<file path="src/rtl/song_select_ctrl.sv">
// Song-choose panel sequencer: cursor tracking, page fetch from the song-name ROM, atomic name commit.
// Build option: define SONG_WRAP_EN to make the cursor wrap at both ends instead of saturating.
module song_select_ctrl #(
   parameter int                SONG_COUNT = 8,
   parameter int                NAME_W     = 160,
   parameter logic [NAME_W-1:0] BLANK_NAME = '0
) (
   input  logic              vga_clk,
   input  logic              rst_n,
   input  logic              active,
   input  logic              btn_up,
   input  logic              btn_down,
   input  logic              btn_confirm,
   output logic              name_req,
   output logic [2:0]        name_addr,
   input  logic              name_ack,
   input  logic [NAME_W-1:0] name_data,
   output logic              repertoire_page,
   output logic [1:0]        page_song_id,
   output logic [NAME_W-1:0] songname_1,
   output logic [NAME_W-1:0] songname_2,
   output logic [NAME_W-1:0] songname_3,
   output logic [NAME_W-1:0] songname_4,
   output logic              busy,
   output logic              sel_valid,
   output logic [2:0]        sel_id
);

   // state   | meaning
   // START   | clear slot counter, begin page load
   // FETCH   | request name for slot, or blank it if past SONG_COUNT
   // NEXT    | one-cycle request gap, advance slot
   // COMMIT  | publish staged names and pending cursor together
   // READY   | idle, accepting button pulses
   typedef enum logic [2:0] {
      ST_START,
      ST_FETCH,
      ST_NEXT,
      ST_COMMIT,
      ST_READY
   } state_t;

   localparam logic [2:0] LAST_IDX = 3'(SONG_COUNT - 1);
   localparam logic [3:0] COUNT4   = 4'(SONG_COUNT);

   state_t            state_q;
   logic [1:0]        slot_q;
   logic              pend_page_q;
   logic [1:0]        pend_slot_q;
   logic              page_q;
   logic [1:0]        hl_q;
   logic [NAME_W-1:0] stage_q [4];
   logic [NAME_W-1:0] name_q  [4];
   logic              req_q;
   logic [2:0]        addr_q;
   logic              sel_valid_q;
   logic [2:0]        sel_id_q;

   logic [2:0] cur;
   logic [2:0] cur_d;
   logic [2:0] fetch_idx;
   logic       fetch_blank;
   logic       move_up;
   logic       move_dn;

   assign cur         = {page_q, hl_q};
   assign fetch_idx   = {pend_page_q, slot_q};
   assign fetch_blank = ({1'b0, fetch_idx} >= COUNT4);
   assign move_up     = btn_up & ~btn_down;
   assign move_dn     = btn_down & ~btn_up;

   always_comb begin
      cur_d = cur;
      if (move_dn) begin
         if (cur == LAST_IDX) begin
`ifdef SONG_WRAP_EN
            cur_d = 3'd0;
`else
            cur_d = cur;
`endif
         end else begin
            cur_d = cur + 3'd1;
         end
      end else if (move_up) begin
         if (cur == 3'd0) begin
`ifdef SONG_WRAP_EN
            cur_d = LAST_IDX;
`else
            cur_d = cur;
`endif
         end else begin
            cur_d = cur - 3'd1;
         end
      end
   end

   always_ff @(posedge vga_clk) begin
      if (!rst_n) begin
         state_q     <= ST_START;
         slot_q      <= 2'd0;
         pend_page_q <= 1'b0;
         pend_slot_q <= 2'd0;
         page_q      <= 1'b0;
         hl_q        <= 2'd0;
         req_q       <= 1'b0;
         addr_q      <= 3'd0;
         sel_valid_q <= 1'b0;
         sel_id_q    <= 3'd0;
         for (int i = 0; i < 4; i++) begin
            stage_q[i] <= BLANK_NAME;
            name_q[i]  <= BLANK_NAME;
         end
      end else begin
         sel_valid_q <= 1'b0;
         case (state_q)
            ST_START: begin
               slot_q  <= 2'd0;
               state_q <= ST_FETCH;
            end
            ST_FETCH: begin
               if (fetch_blank) begin
                  stage_q[slot_q] <= BLANK_NAME;
                  state_q         <= ST_NEXT;
               end else if (!req_q) begin
                  req_q  <= 1'b1;
                  addr_q <= fetch_idx;
               end else if (name_ack) begin
                  stage_q[slot_q] <= name_data;
                  req_q           <= 1'b0;
                  state_q         <= ST_NEXT;
               end
            end
            ST_NEXT: begin
               if (slot_q == 2'd3) begin
                  state_q <= ST_COMMIT;
               end else begin
                  slot_q  <= slot_q + 2'd1;
                  state_q <= ST_FETCH;
               end
            end
            ST_COMMIT: begin
               name_q  <= stage_q;
               page_q  <= pend_page_q;
               hl_q    <= pend_slot_q;
               state_q <= ST_READY;
            end
            ST_READY: begin
               if (active) begin
                  if (btn_confirm) begin
                     sel_valid_q <= 1'b1;
                     sel_id_q    <= cur;
                  end else if (cur_d[2] != page_q) begin
                     // displayed page and highlight stay put until the new page commits
                     pend_page_q <= cur_d[2];
                     pend_slot_q <= cur_d[1:0];
                     slot_q      <= 2'd0;
                     state_q     <= ST_FETCH;
                  end else begin
                     hl_q        <= cur_d[1:0];
                     pend_slot_q <= cur_d[1:0];
                  end
               end
            end
            default: state_q <= ST_START;
         endcase
      end
   end

   assign name_req        = req_q;
   assign name_addr       = addr_q;
   assign repertoire_page = page_q;
   assign page_song_id    = hl_q;
   assign songname_1      = name_q[0];
   assign songname_2      = name_q[1];
   assign songname_3      = name_q[2];
   assign songname_4      = name_q[3];
   assign busy            = (state_q != ST_READY);
   assign sel_valid       = sel_valid_q;
   assign sel_id          = sel_id_q;

endmodule
</file>
<file path="config.mk">
export PLATFORM = ihp-sg13g2
export DESIGN_NAME = song_select_ctrl
export DESIGN_NICKNAME = d
export VERILOG_FILES = /design/src/rtl/song_select_ctrl.sv
export SDC_FILE = /design/constraint.sdc
export NUM_CORES = 2
export LEC_CHECK = 0
export ABC_AREA = 0
export BUFFER_PORTS_ARGS = -buffer_cell sg13g2_buf_2
export CAP_MARGIN = 20
export CORE_MARGIN = 18
export CORE_UTILIZATION = 25
export DETAILED_ROUTE_END_ITERATION = 8
export SLEW_MARGIN = 40
export SYNTH_ARGS = -nofsm -noshare
export SYNTH_HDL_FRONTEND = slang
export SYNTH_SLANG_ARGS = --single-unit
</file>
<file path="constraint.sdc">
create_clock -name vga_clk -period 1.4 [get_ports vga_clk]
set_input_delay 0.21 -clock vga_clk [delete_from_list [all_inputs] [get_ports vga_clk]]
set_output_delay 0.21 -clock vga_clk [all_outputs]
set_load 0.03 [all_outputs]
</file>
==> out/metrics.cfg <==
[worst_setup_path]
r2r_end=stage_q[451]$_SDFFE_PN0P_
crit_type=flip-flop to flip-flop
cpMaxStageDelayCell=dfrbpq_1
cp-endpoint=stage_q[451]$_SDFFE_PN0P_
critPathRequiredTime_ns=1.73
cp-end-kind=flip-flop
rrSetupSlack_ns=-0.06
crit_start=state_q[0]$_SDFFE_PN0P_
slowest_delay_ns=0.19
r2r_cells=10
crit_path_cell_trace=buf_1, nand2b_1, nor3_2, buf_1, nand3_1, buf_8, buf_4, buf_1, mux2_1, and2_1
cp_common_cell=buf_1
startpoint_type=flip-flop
critPathMaxFanout=8
critical_path_arrival_ns=1.79
rr_startpoint=state_q[0]$_SDFFE_PN0P_

[synthesis]
yosysTopAreaCell=dfrbpq_1
synth_cell_types=26
yosys_warnings=1
synth-seq-area-share=0.620
synth_comb_area_leader=simple AND/OR/NAND/NOR gates
synth-simple-area-share=0.187
netlist.area_leader.share=0.620
synth.avg_cell_area_um2=18.9
synthXorXnorAreaFrac=0
netlist_area_mm2=0.103
synth_area_leaders=dfrbpq_1 (62%), a21oi_1 (8.6%), nand2_1 (6.9%)
synthCells=5426
synth.area.mux_share=0.0574
synth_compound_area_frac=0.0874
ys_ff_latch=1299

[drt]
metal2_length_um=144000
top_layer_used=Metal5
wl_metal3_um=130000
wl_um=280000
postRouteAntennaNets=0
routed-wl-metal4_um=5160
viasPerCell=5.49
first_pass_iters=4
drtIter0Drc=2376
num_vias=46200
routedWlPerCell_um=33.3
drc=0

[floorplanning]
dieArea_mm2=0.458
io_pins=819
num_rows=169
die_h_um=677
die_w_um=677
taps=0
start_util=0.251
core_mm2=0.409

[timing]
rsz0062_at_grt=yes
hold_violations=0
setup_viol=93
fin_ws_ns=-0.0575
period_minus_slack_ns=1.46
fin_crit_sh=1.04
fmax_mhz=686
finalMaxSlewViolations=0
drv_fanout=1
slew_headroom=0.893
fin_skew_ns=0.0261
tightest_slew_ns=0.269

[power]
power_density_mw_per_mm2=614
leakage_uw=17.7
ir_worst_vdd_v=0.0220

[cts]
cts_tree=done
cts.clk_slew.worst_paths_ns=0.02
clockBufferDepth=4
cts_root_buf=buf_16
insertion_delay_ns=0.45
cts_buffers=212
cts.sinks=1299
h-tree-depth=5

[place]
finalWeightedCongestion=0.593
port_buffers=818
placed_area_mm2=0.125
dpl.hpwl_um=224000
placedCellCount=7958

[layout]
syn2layout_area_growth_pct=39.2
nNetsFinal=8566
fin_util=0.350
final_cells=8403
multi_input_area_mm2=0.0347
antenna_cells=0
fin_area_mm2=0.143
drive_gt1_frac=0.201
nFillCells=25400
seqCellArea_mm2=0.0636

[min_path]
hp-class=input port to flip-flop

[grt]
overflow=0
grt_usage=0.0751
antenna_found_initial=3
grt_pass1_wl_um=395000
first_global_vias=47600
grt_max_degree=17

[run_status]
status=finished, violations left
violations=fanout limit, setup timing

[job]
drv_cap=0

-- worst max-delay path, delay by kind of cell, from the launching register on --
kind	cells	cell delay (ns)
mux	1	0.15
simple gates	4	0.39
flops	1	0.19
buf+inv	5	0.59
-- synth_stat cells --
cell type  number
nor4_1          1
nor3_2          2
buf_4          56
a21o_1          3
and3_1          1
dfrbpq_1     1299
nor2_1          6
buf_2          82
a221oi_1        2
tiehi           1
or2_1           3
nand3_1       646
nand4_1         2
o21ai_1         9
inv_1           5
nor3_1          7
buf_8          46
and4_1          1
or3_1           2
buf_1         320
nand2b_1      329
and2_1        329
mux2_1        325
nand2_1       971
a21oi_1       973
nor2b_1         5
-- cell families after synthesis --
| kind of cell | after synthesis |
|---|---|
| flops | 1299 |
| compound gates | 987 |
| simple gates | 2305 |
| other cells | 1 |
| buf+inv | 509 |
| mux | 325 |
-- layout make-up --
cell class,instances,area share
flip-flops and latches,1299,0.445
multi-input cells,3617,0.243
repair buffers,1965,0.178
clock buffers,216,0.0684
tie cells,1299,0.0659
inverters,5,0.000203
clock inverters,2,0.0000761
-- flip-flops by register name (all words and copies together), names as in the netlist --
signal / count
stage_q: 640
state_q: 3
name_req: 1
songname_1: 160
repertoire_page: 1
sel_valid: 1
pend_slot_q: 2
songname_3: 160
sel_id: 3
slot_q: 2
songname_4: 160
name_addr: 3
pend_page_q: 1
page_song_id: 2
songname_2: 160
-- metal layers --
metal	up-vias	global-route usage
Metal3	727	0.129
Metal2	21400	0.174
Metal5	-	0.000356
Metal1	24000	-
Metal4	20	0.00115
-- worst min-delay path by stage --
stage                                      startpoint                            to  cells past startpoint
after floorplan             stage_q[580]$_SDFFE_PN0P_  songname_1[100]$_SDFFE_PN0P_                      2
after global placement      stage_q[319]$_SDFFE_PN0P_  songname_3[159]$_SDFFE_PN0P_                      2
after detailed placement  songname_3[30]$_SDFFE_PN0P_   songname_3[30]$_SDFFE_PN0P_                      2
after CTS                                 btn_confirm          sel_valid$_SDFF_PN0_                      4
after global routing                           active          sel_valid$_SDFF_PN0_                      4
final                                     btn_confirm          sel_valid$_SDFF_PN0_                      4
-- placed cells by master (no fill, tap or decap), drive strengths merged, types with 9 or more instances in the layout --
| cell | netlist | final |
|---|---|---|
| a21oi | 973 | 973 |
| and2 | 329 | 329 |
| buf | 504 | 2019 |
| dfrbpq | 1299 | 1299 |
| dlygate4sd3 | 0 | 162 |
| mux2 | 325 | 325 |
| nand2 | 971 | 971 |
| nand2b | 329 | 329 |
| nand3 | 646 | 646 |
| nor3 | 9 | 9 |
| o21ai | 9 | 9 |
| tiehi | 1 | 1299 |
-- where the power goes --
group	internal, uW	switching, uW
Sequential	50500	66.7
Combinational	1200	1840
Clock	22400	11700
-- metrics by stage --
step	setup TNS [ns]	power [uW]	hold slack [ns]	worst slack [ns]
floorplan	0	52200	0.278	0.0856
global placement	-52.90	53400	0.279	-0.193
detailed placement	-61.37	53400	0.287	-0.325
CTS	-0.0411	87700	0.0255	-0.0394
global route	-29.21	89700	0.0812	-0.138
finish	-1.89	87700	0.150	-0.0575
-- timing repair --
| item | 4_1_cts | 5_1_grt |
|---|---|---|
| gates resized for setup | 45 | 500 |
| pin swaps | 7 | 87 |
| endpoints found under the setup margin | 372 | 629 |
| setup buffers | 15 | 52 |
| hold endpoints to repair | 622 | 0 |
| hold buffers | 162 | 0 |
Note: power is estimated with default switching activity, not from simulation.
